[src/rtl/psc_trigger_pkg.sv]
// rtl/psc_trigger_pkg.sv - shared constants and rx FSM state type for the PSC trigger link
package psc_trigger_pkg;

    localparam logic [7:0] CRC8_POLY_DEFAULT    = 8'h07;
    localparam int         SYMBOL_BITS          = 10;
    localparam int         CLKS_PER_BIT_DEFAULT = 5;

    typedef enum logic [1:0] {
        RX_IDLE,
        RX_START,
        RX_DATA,
        RX_STOP
    } rx_state_e;

endpackage

[src/rtl/psc_crc8_byte_update.sv]
// rtl/psc_crc8_byte_update.sv - combinational CRC-8 update by one byte, MSB first
module psc_crc8_byte_update
    import psc_trigger_pkg::*;
#(
    parameter logic [7:0] CRC_POLY = CRC8_POLY_DEFAULT
) (
    input  logic [7:0] crc,
    input  logic [7:0] data,
    output logic [7:0] crc_next
);

    logic [7:0] acc;

    always_comb begin
        acc = crc ^ data;
        for (int i = 0; i < 8; i++) begin
            acc = acc[7] ? ({acc[6:0], 1'b0} ^ CRC_POLY) : {acc[6:0], 1'b0};
        end
        crc_next = acc;
    end

endmodule

[src/rtl/psc_trigger_frame_receiver.sv]
// rtl/psc_trigger_frame_receiver.sv - deserialises psc_output symbols into CRC-8 checked frames
module psc_trigger_frame_receiver
    import psc_trigger_pkg::*;
#(
    parameter int         CLKS_PER_BIT = CLKS_PER_BIT_DEFAULT,
    parameter int         FRAME_BYTES  = 4,
    parameter logic [7:0] CRC_POLY     = CRC8_POLY_DEFAULT,
    parameter int         IDLE_BITS    = 12
) (
    input  logic        clk,
    input  logic        reset,
    input  logic        serial_in,
    output logic [7:0]  byte_data,
    output logic        byte_valid,
    output logic        frame_done,
    output logic        crc_ok,
    output logic        framing_error,
    output logic [15:0] frame_count
);

    localparam int IDX_W      = $clog2(FRAME_BYTES);
    localparam int IDLE_LIMIT = IDLE_BITS * CLKS_PER_BIT;
    localparam int IDLE_W     = $clog2(IDLE_LIMIT + 1);

    localparam logic [7:0]        HALF_BIT   = 8'(CLKS_PER_BIT / 2);
    localparam logic [7:0]        FULL_BIT   = 8'(CLKS_PER_BIT - 1);
    localparam logic [IDX_W-1:0]  LAST_IDX   = IDX_W'(FRAME_BYTES - 1);
    localparam logic [IDLE_W-1:0] IDLE_LAST  = IDLE_W'(IDLE_LIMIT - 1);

    rx_state_e         state_q, state_d;
    logic              sync_q1, sync_q2, rx_prev;
    logic [7:0]        bit_cnt_q;
    logic [2:0]        data_cnt_q;
    logic [7:0]        shift_q;
    logic [IDX_W-1:0]  idx_q;
    logic [7:0]        crc_q;
    logic [7:0]        crc_next;
    logic [IDLE_W-1:0] idle_cnt_q;

    logic rx, fall, tick;
    logic load_half, reload_full, shift_en, byte_accept, frame_err, idle_abort;

    assign rx   = sync_q2;
    assign fall = rx_prev & ~rx;
    assign tick = (bit_cnt_q == 8'd0);

    psc_crc8_byte_update #(.CRC_POLY(CRC_POLY)) u_crc (
        .crc      (crc_q),
        .data     (shift_q),
        .crc_next (crc_next)
    );

    always_ff @(posedge clk) begin
        if (!reset) state_q <= RX_IDLE;
        else        state_q <= state_d;
    end

    always_comb begin
        state_d = state_q;
        unique case (state_q)
            RX_IDLE:  if (fall) state_d = RX_START;
            RX_START: if (tick) state_d = rx ? RX_IDLE : RX_DATA;
            RX_DATA:  if (tick && data_cnt_q == 3'd7) state_d = RX_STOP;
            RX_STOP:  if (tick) state_d = RX_IDLE;
            default:  state_d = RX_IDLE;
        endcase
    end

    always_comb begin
        load_half   = (state_q == RX_IDLE) && fall;
        reload_full = tick && (((state_q == RX_START) && !rx) || (state_q == RX_DATA));
        shift_en    = tick && (state_q == RX_DATA);
        byte_accept = tick && (state_q == RX_STOP) && rx;
        frame_err   = tick && (state_q == RX_STOP) && !rx;
        idle_abort  = (state_q == RX_IDLE) && rx && (idx_q != '0) && (idle_cnt_q == IDLE_LAST);
    end

    always_ff @(posedge clk) begin
        if (!reset) begin
            sync_q1       <= 1'b1;
            sync_q2       <= 1'b1;
            rx_prev       <= 1'b1;
            bit_cnt_q     <= 8'd0;
            data_cnt_q    <= 3'd0;
            shift_q       <= 8'd0;
            idx_q         <= '0;
            crc_q         <= 8'd0;
            idle_cnt_q    <= '0;
            byte_data     <= 8'd0;
            byte_valid    <= 1'b0;
            frame_done    <= 1'b0;
            crc_ok        <= 1'b0;
            framing_error <= 1'b0;
            frame_count   <= 16'd0;
        end else begin
            sync_q1       <= serial_in;
            sync_q2       <= sync_q1;
            rx_prev       <= rx;
            byte_valid    <= 1'b0;
            frame_done    <= 1'b0;
            framing_error <= 1'b0;

            if (load_half)            bit_cnt_q <= HALF_BIT;
            else if (reload_full)     bit_cnt_q <= FULL_BIT;
            else if (bit_cnt_q != 0)  bit_cnt_q <= bit_cnt_q - 8'd1;

            if (state_q == RX_START) data_cnt_q <= 3'd0;
            if (shift_en) begin
                shift_q    <= {shift_q[6:0], rx};
                data_cnt_q <= data_cnt_q + 3'd1;
            end

            // The last byte of a frame is the transmitted CRC, never folded into the running CRC.
            if (byte_accept) begin
                byte_data  <= shift_q;
                byte_valid <= 1'b1;
                if (idx_q == LAST_IDX) begin
                    frame_done <= 1'b1;
                    crc_ok     <= (shift_q == crc_q);
                    if (shift_q == crc_q) frame_count <= frame_count + 16'd1;
                    idx_q      <= '0;
                    crc_q      <= 8'd0;
                end else begin
                    idx_q <= idx_q + 1'b1;
                    crc_q <= crc_next;
                end
            end else if (frame_err || idle_abort) begin
                framing_error <= frame_err;
                idx_q         <= '0;
                crc_q         <= 8'd0;
            end

            if (state_q != RX_IDLE || !rx || idx_q == '0 || idle_abort) idle_cnt_q <= '0;
            else                                                         idle_cnt_q <= idle_cnt_q + 1'b1;
        end
    end

endmodule

[config.mk]
export PLATFORM = asap7
export DESIGN_NAME = psc_trigger_frame_receiver
export DESIGN_NICKNAME = d
export VERILOG_FILES = /design/src/rtl/psc_trigger_pkg.sv /design/src/rtl/psc_crc8_byte_update.sv /design/src/rtl/psc_trigger_frame_receiver.sv
export SDC_FILE = /design/constraint.sdc
export NUM_CORES = 1
export LEC_CHECK = 0
export ABC_AREA = 0
export BUFFER_PORTS_ARGS = -buffer_cell BUFx2_ASAP7_75t_R
export CAP_MARGIN = 20
export CORE_ASPECT_RATIO = 0.5
export CORE_UTILIZATION = 45
export CORNER = TC
export CTS_BUF_LIST = BUFx8_ASAP7_75t_R
export DETAILED_ROUTE_END_ITERATION = 6
export PLACE_DENSITY = 0.65
export SLEW_MARGIN = 15
export SYNTH_ARGS = -nofsm -noshare
export SYNTH_HDL_FRONTEND = slang
export SYNTH_SLANG_ARGS = --single-unit
[constraint.sdc]
# times in ps, capacitances in fF
create_clock -name clk -period 590 [get_ports clk]
set_input_delay 88.5 -clock clk [delete_from_list [all_inputs] [get_ports clk]]
set_output_delay 88.5 -clock clk [all_outputs]
set_load 2 [all_outputs]
=== Word-level counts from Yosys, hierarchy flattened ===
Index checks and enable logic that the tools add are counted.

* Add/sub/neg operators: 5
* Eq/ne operators: 11
* Mux-type cells: 27
* Bitwise logic cells: 13
* Reduce and logical (&&, ||, !) cells: 35

{| class="wikitable"
|+ Operators by type and width
! operator !! number
|-
| $mux 3 || 12
|-
| $mux 8 || 3
|-
| $not 3->3 || 8
|-
| $mux 2 || 9
|-
| $add 16x1->16 const B || 1
|-
| $logic_and 1x1->1 || 11
|-
| $reduce_bool 2->1 || 5
|-
| $eq 8x8->1 || 1
|-
| $logic_not 8->1 || 1
|-
| $ne 2x2->1 const B || 4
|-
| $pmux 2 s4 || 1
|-
| $reduce_bool 8->1 || 1
|-
| $sub 8x1->8 const B || 1
|-
| $xor 8x8->8 || 1
|-
| $add 6x1->6 const B || 1
|-
| $eq 2x2->1 const B || 3
|-
| $eq 6x6->1 const B || 1
|-
| $reduce_or 3->1 || 2
|-
| $logic_or 1x1->1 || 5
|-
| $logic_not 2->1 || 2
|-
| $reduce_and 2->1 || 2
|-
| $reduce_and 4->1 || 1
|-
| $reduce_or 2->1 || 2
|-
| $add 3x1->3 const B || 1
|-
| other kinds (9) || 12
|}

* Register bits after elaboration: 68
* Input bits: 3
* Output and inout port bits: 28

=== Logic depth before layout (Yosys ltp) ===
Gate-level depths: netlist of the first run.

* Depth after elaboration: 19
* Depth in mapped cells: 8
* Mapped depth without buffers: 5

=== By module ===
From an unflattened synthesis of the first run, not the netlist that was laid out.

* Cells, all modules: 366
* Area total of the unflattened synthesis: 49.091 um2

{| class="wikitable"
|+ Modules (own cells, without submodules)
! module !! instances !! cells an instance !! area an instance (um2) !! seq. area each (um2)
|-
| psc_trigger_frame_receiver || 1 || 345 || 45.490 || 19.829
|-
| psc_crc8_byte_update || 1 || 21 || 3.601 || 0.000
|}

=== Worst setup path before layout of the first run ===
OpenSTA, ideal clock, no wires.

* Kind: register to register
* From: register bit_cnt_q[0]
* To: register frame_count[2]
* Setup time: 19.3 ps
* Arrival time: 284.0 ps
* Data required time: 570.7 ps
* Setup slack: 286.7 ps
* Stages on the path, launching flop included: 9
* Path buffers: 3
* Clock period less this slack: 303.3 ps
* Path through: DFFHQNx1 > AND4x1 > BUFx3 > AND4x1 > BUFx6f > AND3x1 > BUFx3 > AND5x1 > AO21x1

* Cells in the longest elaborated chain, start to end: 4

{| class="wikitable"
|+ Ends and longest elaborated chain
! what !! line !! RTL
|-
| from (decl) || psc_trigger_frame_receiver.sv:32 || <nowiki>logic [7:0] bit_cnt_q;</nowiki>
|-
| from (signal assigned) || psc_trigger_frame_receiver.sv:105 || <nowiki>else if (bit_cnt_q != 0) bit_cnt_q <= bit_cnt_q - 8'd1;</nowiki>
|-
| $logic_not 8->1 || psc_trigger_frame_receiver.sv:45 || <nowiki>assign tick = (bit_cnt_q == 8'd0);</nowiki>
|-
| $logic_and 1x1->1 (2 in a row) || psc_trigger_frame_receiver.sv:73 || <nowiki>byte_accept = tick && (state_q == RX_STOP) && rx;</nowiki>
|-
| $reduce_and 3->1 (no source line) || n/a ||
|-
| to (signal assigned) || psc_trigger_frame_receiver.sv:120 || <nowiki>if (shift_q == crc_q) frame_count <= frame_count + 16'd1;</nowiki>
|-
| to (decl) || psc_trigger_frame_receiver.sv:18 || <nowiki>output logic [15:0] frame_count</nowiki>
|}

No other way between the ends.
A chain may end at the register's enable or synchronous reset.

=== Final worst setup path of the first run ===
* From: register bit_cnt_q[0]
* To: register frame_count[13]

The elaborated chain is that of the path after synthesis.

==> results of run 1 <==
==> placed cells by master, fill, tap and decap left out, types with 2 or more instances in the layout <==
cell,count
OA21x2,13
OR4x1,6
AND2x2,22
OR5x1,4
OR3x1,15
XNOR2x2,25
AND5x1,3
OAI22x1,5
DFFHQNx1,68
AO21x1,10
AND4x1,11
XOR2x2,2
INVx2,2
AND3x1,16
BUFx2,30
INVx1,44
OA211x2,29
NAND2x1,24
AOI221x1,2
AOI21x1,4
OAI21x1,8
BUFx8,11
NOR3x1,4
NOR2x1,13
OR2x2,13
==> cell usage after synthesis <==
cell / count
INVx1: 42
OAI21x1: 8
AOI21x1: 4
NAND3x2: 1
DFFHQNx1: 68
NAND2x1: 24
NAND3x1: 1
OR4x1: 6
AO21x1: 10
AO221x1: 1
AND2x2: 22
OR3x1: 15
BUFx2: 14
AOI221x1: 2
BUFx6f: 1
XOR2x2: 2
AO22x1: 1
BUFx3: 3
AND3x1: 16
OA211x2: 29
OAI22x1: 5
OR2x2: 13
NOR3x1: 4
NOR2x1: 13
AND4x1: 11
OR5x1: 4
AND5x1: 3
OA21x2: 13
AOI211x1: 1
XNOR2x2: 25
AO21x2: 1
==> registers in the layout, summed over array words and instances, names as in the netlist <==
| register | count |
|---|---|
| rx_prev | 1 |
| crc_q | 8 |
| idx_q | 2 |
| byte_data | 8 |
| shift_q | 8 |
| frame_done | 1 |
| framing_error | 1 |
| bit_cnt_q | 8 |
| byte_valid | 1 |
| data_cnt_q | 3 |
| rx | 1 |
| sync_q1 | 1 |
| crc_ok | 1 |
| idle_cnt_q | 6 |
| frame_count | 16 |
| state_q | 2 |
==> per-stage QoR <==
step | util (%) | hold WS (ps)
final | 51.6 | 46.5
after global routing | 51.6 | 48.3
after CTS | 51.6 | 46.6
after detailed placement | 49.6 | 46.5
after global placement | 49.6 | 46.2
after floorplan | - | 45.7
==> report_power, final <==
group          total [uW]  switching [uW]  leakage (uW)  internal, uW
combinational         111            54.5        0.0341          56.9
clock                 112            47.6       0.00278          64.3
sequential            175            15.9        0.0149           159
total                 398             118        0.0519           280
==> cells by family after synthesis <==
logic type             after synthesis
AND/OR/NAND/NOR                    133
AO/OA/AOI/OAI                       75
flip-flops                          68
buffers and inverters               60
XOR/XNOR                            27
==> layout make-up <==
class,instances,area [um2]
well taps,52,1.52
clock inverters,4,0.204
inverters,42,1.84
fillers,499,49.9
repair buffers,31,2.27
flip-flops and latches,68,19.8
multi-input cells,235,25.7
clock buffers,11,1.92
==> metal layers <==
layer / share of wire [%] / wire length [um]
M7: 0 / 0
M6: 0 / 0
M5: 2.7 / 22
M4: 6.6 / 53
M3: 46 / 368
M2: 45 / 359
==> worst paths after layout <==
| path | startpoint | end | cells after the start |
|---|---|---|---|
| worst max-delay path | bit_cnt_q[0]$_SDFFE_PP0P_ | frame_count[13]$_SDFFE_PN0P_ | 5 |
| worst min-delay path | sync_q1$_SDFF_PN1_ | rx$_SDFF_PN1_ | 1 |
| worst max register to register | bit_cnt_q[0]$_SDFFE_PP0P_ | frame_count[13]$_SDFFE_PN0P_ | 5 |
| worst min register to register | sync_q1$_SDFF_PN1_ | rx$_SDFF_PN1_ | 1 |
==> summary.md, run 1 <==
| Metric | Value |
|---|---|
| Fin Setup TNS | `0 ps` |
| Core footprint | `103 um2` |
| Ratio of cells with drive above 1 in the final layout | `38.4%` |
| Synth area leaders | `DFFHQNx1 (41%), XNOR2x2 (8.2%), OA211x2 (6.9%)` |
| Crit-path cells | `AND4x1 -> AND4x1 -> AND3x1 -> AND5x1 -> AO21x1` |
| RSZ-0062 raised after global routing | `false` |
| Die Ht | `9.36 um` |
| GR peak layer | `M2` |
| TritonCTS clock tree | `done` |
| Vias in the first global route | `2997` |
| FP Rows | `26` |
| Min Clock Period, post-route | `351 ps` |
| Post-CTS Setup Inserts | `0` |
| Bufs and invs on worst path | `0` |
| Simple-Gate Fraction of Synth Area | `26.0%` |
| Worst VDD drop | `0.00210 V` |
| Maximum operating frequency | `2850 MHz` |
| Post-synthesis xor/xnor area fraction | `8.88%` |
| HP Class | `flop to flop` |
| DP Area | `51.1 um2` |
| Mapped Avg Cell Area | `0.134 um2` |
| Die W | `16.7 um` |
| Worst slew margin | `52.2%` |
| CP required | `631 ps` |
| Remaining antenna violation count | `0` |
| Root Buffer | `BUFx8` |
| Post-CTS Resized | `0` |
| Routed Wire Length | `803 um` |
| Register area share after synthesis | `40.7%` |
| Synthesized flop and latch total | `68` |
| Synth warnings | `1` |
| Power, Total | `398 uW` |
| Share of the synthesized area in the top cell type | `40.7%` |
| Syn Inst Count | `363` |
| Yosys cell types | `31` |
| Mapped Area | `48.8 um2` |
| Pre-CTS WS | `241 ps` |
| CTS H-tree lvls | `3` |
| P per Cell Area | `7480 nW/um2` |
| Max stage delay on crit path | `72 ps` |
| Post-synthesis compound-gate area fraction | `17.8%` |
| WS Path Type | `flop to flop` |
| Max Slew Vio Count | `0` |
| Setup ws final | `239 ps` |
| Vias per Instance | `7.08` |
| Worst path arrival time | `392 ps` |
| Leak Pwr | `0.0519 uW` |
| WL/cell | `1.81 um` |
| Endpoints failing hold | `0` |
| Slowest cell on crit path | `AND4x1` |
| First-pass GRT wire length | `1350 um` |
| Worst Max-Slew Pin Slew | `153 ps` |
| CP Launch Type | `flop` |
| Most used cell, CP | `AND4x1` |
| I/O Buffers | `30` |
| Synth area leader | `DFFHQNx1` |
| Final HPWL DP | `582 um` |
| Clock Latency Late Sink | `54 ps` |
| Worst R2R Setup Slack | `239 ps` |
| Global route overflow | `0` |
| Final period util | `59.4%` |
| Nets | `390` |
| Starting Density | `47.3%` |
| M2 Track Usage GR | `15.4%` |
| Clock Sinks | `68` |
| Ant diodes | `0` |
| Starting DRT DRC Count | `59` |
| P&R area growth vs syn | `9.21%` |
| Largest family of logic cells by synthesized area | `simple AND/OR/NAND/NOR gates` |
| Post-route DRC violation count | `0` |
| Status | `finished clean` |
| DRT Pass-1 Iters | `4` |
| M3 GRT Util | `12.3%` |
| Crit. End Element | `flop` |
| CTS Hold Bufs | `0` |
| CTS Buffer Depth | `2` |
| Post-route cell area | `53.2 um2` |
| Routing usage on M4 | `2.82%` |
| Synthesized net count | `366` |
| Critical Path Fanout Max | `9` |
| Cells after DPL | `428` |
| Non-Filler Instances | `443` |
| Largest net degree at the start of global routing | `60` |
| Adder-cell share of the synthesized area | `0%` |
| Via Count | `3136` |
| I/O pins | `31` |
| Gr usage total | `6.68%` |
| Worst-path clk slew | `14 ps` |
| Max-cap viol count | `0` |
| Die area | `156 um2` |
| Setup violators final | `0` |
| Clock skew | `3.05 ps` |
| GP Congestion | `0.538` |
| Cell family with most CP delay | `simple AND/OR/NAND/NOR gates` |
| Num CTS Buffers | `9` |
No activity file was read; power rests on OpenSTA's default activity.
==> run 2: changes to the inputs <==
Settings changed: ABC_AREA 0 to 1, PLACE_DENSITY 0.65 to 0.64.
Clock period 590 ps to 335 ps, I/O delays scaled along.
==> run 2 against run 1 <==
Net effect: register-to-register slack worse by 200 ps; clock skew rose by 0.54 ps; sequential cell count did not move; setup slack worse by 200 ps; global-route usage down 0.40 points; first-iteration DRC count is 8.5% lower; cell count increased by 19%.
==> summary.md, run 2 <==
| Metric | Value |
|---|---|
| Status | `finished clean` |
| Final HPWL DP | `624 um (+7.2%)` |
| Die Ht | `9.81 um (+4.8%)` |
| Endpoints failing hold | `0 (unchanged)` |
| Root Buffer | `BUFx8` |
| Crit. End Element | `flop` |
| I/O pins | `31 (unchanged)` |
| Num CTS Buffers | `9 (unchanged)` |
| Clock Latency Late Sink | `53 ps (about the same)` |
| Gr usage total | `6.29% (-0.40 points)` |
| Worst-path clk slew | `16 ps (about the same)` |
| Fill cells | `626 (+25%)` |
| Post-CTS Setup Inserts | `0 (unchanged)` |
| Fin Setup TNS | `0 ps (unchanged)` |
| P per Cell Area | `12700 nW/um2 (+70%)` |
| Crit path to | `frame_count[8]$_SDFFE_PN0P_` |
| Critical Path Fanout Max | `12 (+3)` |
| Synth area leader | `DFFHQNx1` |
| Leak Pwr | `0.0564 uW (+8.8%)` |
| Post-route DRC violation count | `0 (unchanged)` |
| CP Launch Type | `flop` |
| Synth top cells by count | `DFFHQNx1 (68), INVx1 (63), NOR2x1 (58), NAND2x1 (50), OA21x2 (30)` |
| R2R cell count | `9 (+4)` |
| Commonest non-fill, non-tap cell in the layout | `DFFHQNx1` |
| Max Slew Vio Count | `0 (unchanged)` |
| Starting Density | `46.7% (-0.60 points)` |
| Synthesized net count | `431 (+18%)` |
| Worst R2R Setup Slack | `39 ps (-201 ps)` |
| Core footprint | `118 um2 (+14%)` |
| Post-synth ARST share | `0% (unchanged)` |
| WL/cell | `1.58 um (-13%)` |
| Final core occ | `51.2% (-0.41 points)` |
| P&R area growth vs syn | `9.72%` |
| Yosys cell types | `32 (+3.2%)` |
| HP Class | `input port to flop` |
| Die area | `173 um2 (+10%)` |
| Synth warnings | `1 (unchanged)` |
| Count leader, synth | `DFFHQNx1` |
| Remaining antenna violation count | `0 (unchanged)` |
| GP Congestion | `0.545 (+1.4%)` |
| Register area share after synthesis | `36.1% (-4.5 points)` |
| Worst Max-Slew Pin Slew | `82.6 ps (-70.2 ps)` |
| CTS H-tree lvls | `3 (unchanged)` |
| I/O Buffers | `30 (unchanged)` |
| Largest register FFs | `16 (unchanged)` |
| Die W | `17.6 um (+5.4%)` |
| Launch point of the critical path | `bit_cnt_q[0]$_SDFFE_PP0P_` |
| TritonCTS clock tree | `done` |
| Min Clock Period, post-route | `296 ps (-54.2 ps)` |
| Mapped Area | `54.9 um2 (+13%)` |
| RSZ-0062 raised after global routing | `false` |
| CTS Buffer Depth | `2 (unchanged)` |
| Worst R2R End | `frame_count[8]$_SDFFE_PN0P_` |
| Vias in the first global route | `3176 (+6.0%)` |
| Max-cap viol count | `0 (unchanged)` |
| Clock Sinks | `68 (unchanged)` |
| Via Count | `3271 (+4.3%)` |
| Worst slew margin | `74.2% (+22 points)` |
| FP Rows | `28 (+7.7%)` |
| Share of the synthesized area in the top cell type | `36.1% (-4.5 points)` |
| Ratio of cells with drive above 1 in the final layout | `32.4% (-6.0 points)` |
| Synthesized flop and latch total | `68 (unchanged)` |
| Nets | `467 (+20%)` |
| CTS Hold Bufs | `0 (unchanged)` |
| Clock skew | `3.59 ps (+0.540 ps)` |
| Ant diodes | `0 (unchanged)` |
| Top FF cell, synth | `DFFHQNx1` |
| Worst path arrival time | `342 ps (-50 ps)` |
| Synth area leaders | `DFFHQNx1 (36%), NOR2x1 (9.2%), NAND2x1 (8.0%)` |
| Post-CTS Resized | `0 (unchanged)` |
| Mapped Avg Cell Area | `0.128 um2 (-4.5%)` |
| First-pass GRT wire length | `1410 um (+4.5%)` |
| Largest register by flop count | `frame_count` |
| Setup violators final | `0 (unchanged)` |
| R2r startpoint | `bit_cnt_q[0]$_SDFFE_PP0P_` |
| WS Path Type | `flop to flop` |
| Final period util | `88.5% (+29 points)` |
| CP required | `381 ps (-250 ps)` |
| Largest net degree at the start of global routing | `26 (-57%)` |
| Starting DRT DRC Count | `54 (-8.5%)` |
| Global route overflow | `0 (unchanged)` |
| Sequential cell area | `19.8 um2 (unchanged)` |
| Routed Wire Length | `831 um (+3.5%)` |
| Syn Inst Count | `428 (+18%)` |
| Worst Hold Slack | `18.6 ps (-27.9 ps)` |
| Worst VDD drop | `0.00428 V (+100%)` |
| Maximum operating frequency | `3370 MHz (+18%)` |
| DRT Pass-1 Iters | `4 (unchanged)` |
| Vias per Instance | `6.23 (-12%)` |
| Area occupied by multi-input gates | `31.1 um2 (+21%)` |
| Commonest non-fill, non-tap cells in the layout | `DFFHQNx1 (68), INVx1 (64), NOR2x1 (58)` |
[run 2: cell count changes after synthesis, moves of 9 or more]
cell and change:
NOR2x1 +45, NAND2x1 +26, OA211x2 -26, AOI21x1 +25, INVx1 +21, XOR2x2 +20
OA21x2 +17, XNOR2x2 -17, AND3x1 -10, AND4x1 -10, OR2x2 -10, OR3x1 -10
NAND2x2 +9
[run 2: final cells by class]
class	count	share of cell area [%]
clock buffers	9	2.61
clock inverters	7	0.871
inverters	66	4.89
multi-input cells	284	51.6
flip-flops and latches	68	32.9
well taps	56	2.71
repair buffers	35	4.36
[run 2: where the power goes]
group	switching, uW	internal (uW)
Sequential	23.0	279
Combinational	156	114
Clock	94.7	99.4
[run 2: how the worst min path moves through the flow]
stage	start	endpoint	slack [ps]	cells past startpoint
CTS	reset	rx$_SDFF_PN1_	19	2
finish	reset	rx$_SDFF_PN1_	19	2
global route	reset	rx$_SDFF_PN1_	18	2
floorplan	sync_q1$_SDFF_PN1_	rx$_SDFF_PN1_	46	1
detailed placement	sync_q1$_SDFF_PN1_	rx$_SDFF_PN1_	46	1
global placement	sync_q1$_SDFF_PN1_	rx$_SDFF_PN1_	46	1
[run 2: logic make-up after synthesis]
logic type / synth area share [%]
xor+xnor: 9.08
compound gates: 18.3
flops: 36.1
buf+inv: 7.22
simple gates: 29.2
[run 2: worst max-delay path: stages (launching register included)]
cell      delay [ps]
DFFHQNx1          66
NAND2x2           26
NOR2x2            27
NAND2x2           23
NOR2x2            19
NAND3x2           23
NOR2x2            39
BUFx3             38
NAND2x1           14
AOI21x1           10
[run 2: layer usage]
| metal | vias up | GRT usage, % | routed length (um) |
|---|---|---|---|
| M7 | - | 0 | 0 |
| M6 | 0 | 0 | 0 |
| M5 | 0 | 2.03 | 22 |
| M4 | 29 | 2.14 | 43 |
| M3 | 89 | 11.1 | 371 |
| M2 | 1749 | 15.5 | 393 |
| M1 | 1404 | - | - |
[run 2: metrics by stage]
stage / power (uW) / area (um2) / std cells / setup slack (ps)
CTS: 772 / 60.2 / 525 / 39.4
global route: 793 / 60.2 / 525 / 28.8
detailed placement: 581 / 58.1 / 509 / 41.8
finish: 766 / 60.2 / 525 / 38.6
floorplan: 559 / 54.9 / 428 / 67.5
global placement: 580 / 58.1 / 509 / 45.8
==> run 3: changes to the inputs <==
Settings changed: CTS_BUF_LIST BUFx8_ASAP7_75t_R to BUFx4_ASAP7_75t_R BUFx8_ASAP7_75t_R, PLACE_DENSITY 0.64 to 0.67.
Clock period 335 ps to 240 ps, I/O delays scaled along.
==> run 3 against run 2 <==
Net effect: via count increased by 12%; largest cell class unchanged; first-iteration DRC count decreased by 59%; the run now ends with negative setup slack unresolved; critical endpoint is now byte_data[6]$_SDFFE_PN0P_; non-clock buffer count increased by 82; utilization increased by 7.3 points; sequential power increased by 36%; highest routed layer unchanged; register-to-register slack got worse by 51 ps; total power increased by 55%.
==> summary.md, run 3 (synthesis results as in run 2) <==
| Metric | Value |
|---|---|
| Status | `finished with violations` |
| Failing checks | `negative setup slack` |
| Core footprint | `118 um2 (unchanged)` |
| Largest register by flop count | `frame_count` |
| Starting Density | `46.7% (unchanged)` |
| Critical Path Fanout Max | `8 (-4)` |
| Root Buffer | `BUFx4` |
| Crit-path cells | `NAND2x2 -> NOR2x2 -> NAND2x2 -> NOR2x2 -> NAND2x2 -> BUFx3 -> AND2x4 -> AO22x1` |
| Max-cap viol count | `0 (unchanged)` |
| WS Path Type | `flop to flop` |
| FP Rows | `28 (unchanged)` |
| R2R cell count | `8 (-1)` |
| Routed Wire Length | `939 um (+13%)` |
| Die Ht | `9.81 um (unchanged)` |
| Final period util | `105% (+17 points)` |
| I/O Buffers | `30 (unchanged)` |
| P&R area growth vs syn | `25.4%` |
| Hold path depth | `3 (+1)` |
| Nets | `552 (+18%)` |
| Cell family with most CP delay | `simple AND/OR/NAND/NOR gates` |
| Die W | `17.6 um (unchanged)` |
| CTS Buffer Depth | `2 (unchanged)` |
| GP Congestion | `0.536 (-1.8%)` |
| P per Cell Area | `17200 nW/um2 (+36%)` |
| Max Slew Vio Count | `0 (unchanged)` |
| Starting DRT DRC Count | `22 (-59%)` |
| Levels on crit path | `8 (-1)` |
| WL/cell | `1.54 um (-2.7%)` |
| Slowest cell on crit path | `DFFHQNx1` |
| Fill cells | `626 (unchanged)` |
| Maximum operating frequency | `3970 MHz (+18%)` |
| TritonCTS clock tree | `done` |
| I/O pins | `31 (unchanged)` |
| Ratio of cells with drive above 1 in the final layout | `46.0% (+14 points)` |
| Worst VDD drop | `0.00505 V (+18%)` |
| First-pass GRT wire length | `1560 um (+11%)` |
| Area occupied by multi-input gates | `32.4 um2 (+4.1%)` |
| Ant diodes | `0 (unchanged)` |
| Bufs and invs on worst path | `1 (unchanged)` |
| Min Clock Period, post-route | `252 ps (-44.2 ps)` |
| Clock Sinks | `68 (unchanged)` |
| Clock skew | `3.94 ps (+0.351 ps)` |
| Worst slew margin | `72.1% (-2.1 points)` |
| Final HPWL DP | `678 um (+8.8%)` |
| Power, Total | `1190 uW (+55%)` |
| Remaining antenna violation count | `0 (unchanged)` |
| Clock Latency Late Sink | `63 ps (+10 ps)` |
| Largest register FFs | `16 (unchanged)` |
| Num CTS Buffers | `9 (unchanged)` |
| Worst path arrival time | `303 ps (-39 ps)` |
| Vias per Instance | `6.00 (-3.7%)` |
| Commonest non-fill, non-tap cell in the layout | `BUFx3` |
| Sequential cell area | `19.8 um2 (unchanged)` |
| CP required | `291 ps (-90 ps)` |
| CTS H-tree lvls | `3 (unchanged)` |
| Worst Max-Slew Pin Slew | `89.2 ps (+6.60 ps)` |
| Commonest non-fill, non-tap cells in the layout | `BUFx3 (74), DFFHQNx1 (68), INVx1 (60)` |
| Post-route DRC violation count | `0 (unchanged)` |
| Crit. End Element | `flop` |
| Pre-CTS WS | `-21.0 ps (-62.8 ps)` |
| Most used cell, CP | `NAND2x2` |
| RSZ-0062 raised after global routing | `true` |
| Gr usage total | `7.09% (+0.80 points)` |
| Via Count | `3661 (+12%)` |
| Largest net degree at the start of global routing | `30 (+15%)` |
| Vias in the first global route | `3436 (+8.2%)` |
| HP Class | `input port to flop` |
| DRT Pass-1 Iters | `3 (-1)` |
| Setup violators final | `36 (+36)` |
| Global route overflow | `0 (unchanged)` |
| Setup ws final | `-12.2 ps (-50.8 ps)` |
| Leak Pwr | `0.0740 uW (+31%)` |
| Worst-path clk slew | `23 ps (+7 ps)` |
| CP Launch Type | `flop` |
| Die area | `173 um2 (unchanged)` |
| Max stage delay on crit path | `64 ps (-2 ps)` |
| Endpoints failing hold | `0 (unchanged)` |
[run 3: cell count changes in the layout (fill, tap and decap cells not counted), sizes merged]
cell,previous run,this run
INV,73,70
BUF,44,129
NAND2,59,61
NOR2,64,65
[run 3: where the power goes]
group	leakage [uW]	total [uW]	internal [uW]	switching (uW)
clock	0.00176	217	96.1	121
sequential	0.0149	410	387	23.8
combinational	0.0573	559	289	270
[run 3: final timing paths]
kind	slack, ps	startpoint	end
hold / removal	11	serial_in	sync_q1$_SDFF_PN1_
setup / recovery	-12	bit_cnt_q[1]$_SDFFE_PN0P_	byte_data[6]$_SDFFE_PN0P_
hold reg to reg	46	sync_q1$_SDFF_PN1_	rx$_SDFF_PN1_
setup reg to reg	-12	bit_cnt_q[1]$_SDFFE_PN0P_	byte_data[6]$_SDFFE_PN0P_
[run 3: cell type report]
cell class | count | share of cell area [%]
sequential | 68 | 28.8
tap | 56 | 2.37
multi-input combinational | 287 | 47.0
timing repair buffer | 117 | 15.2
clock buffer | 12 | 1.78
inverter | 66 | 4.36
clock inverter | 4 | 0.445
[run 3: through the flow]
step           hold slack [ps]  std cells  cell area [um2]  setup TNS [ps]  util, %
2_1_floorplan             45.7        428             55.4            -533        -
3_3_place_gp              48.1        577             65.0            -301     55.3
3_5_place_dp              47.4        577             65.0            -379     55.3
4_1_cts                   8.37        603             67.9            -264     57.7
5_1_grt                   6.88        610             68.8            -645     58.6
6_report                  11.3        610             68.8            -323     58.6
[run 3: what timing repair did]
action / CTS / global route
resized for setup: 7 / 9
pin swaps: 14 / 21
endpoints found under the setup margin: 42 / 55
setup buffers: 6 / 7
cloned: 3 / 0
hold buffers: 1 / 0
hold endpoints to repair: 1 / 0
[run 3: routing by layer]
metal / GRT usage (%) / vias to the layer above / routed length, um
M7: 0 / - / 0
M6: 0 / 0 / 0
M5: 2.05 / 0 / 24
M4: 2.95 / 30 / 57
M3: 12.6 / 102 / 426
M2: 17.3 / 1953 / 431
M1: - / 1576 / -
[run 3: worst reg2reg max path, delay by kind of cell (launching register included)]
| kind | cells | stage delay (ps) |
|---|---|---|
| and+or+nand+nor | 6 | 129 |
| AOI/OAI and AO/OA | 1 | 24 |
| buffers and inverters | 1 | 24 |
| DFF | 1 | 64 |
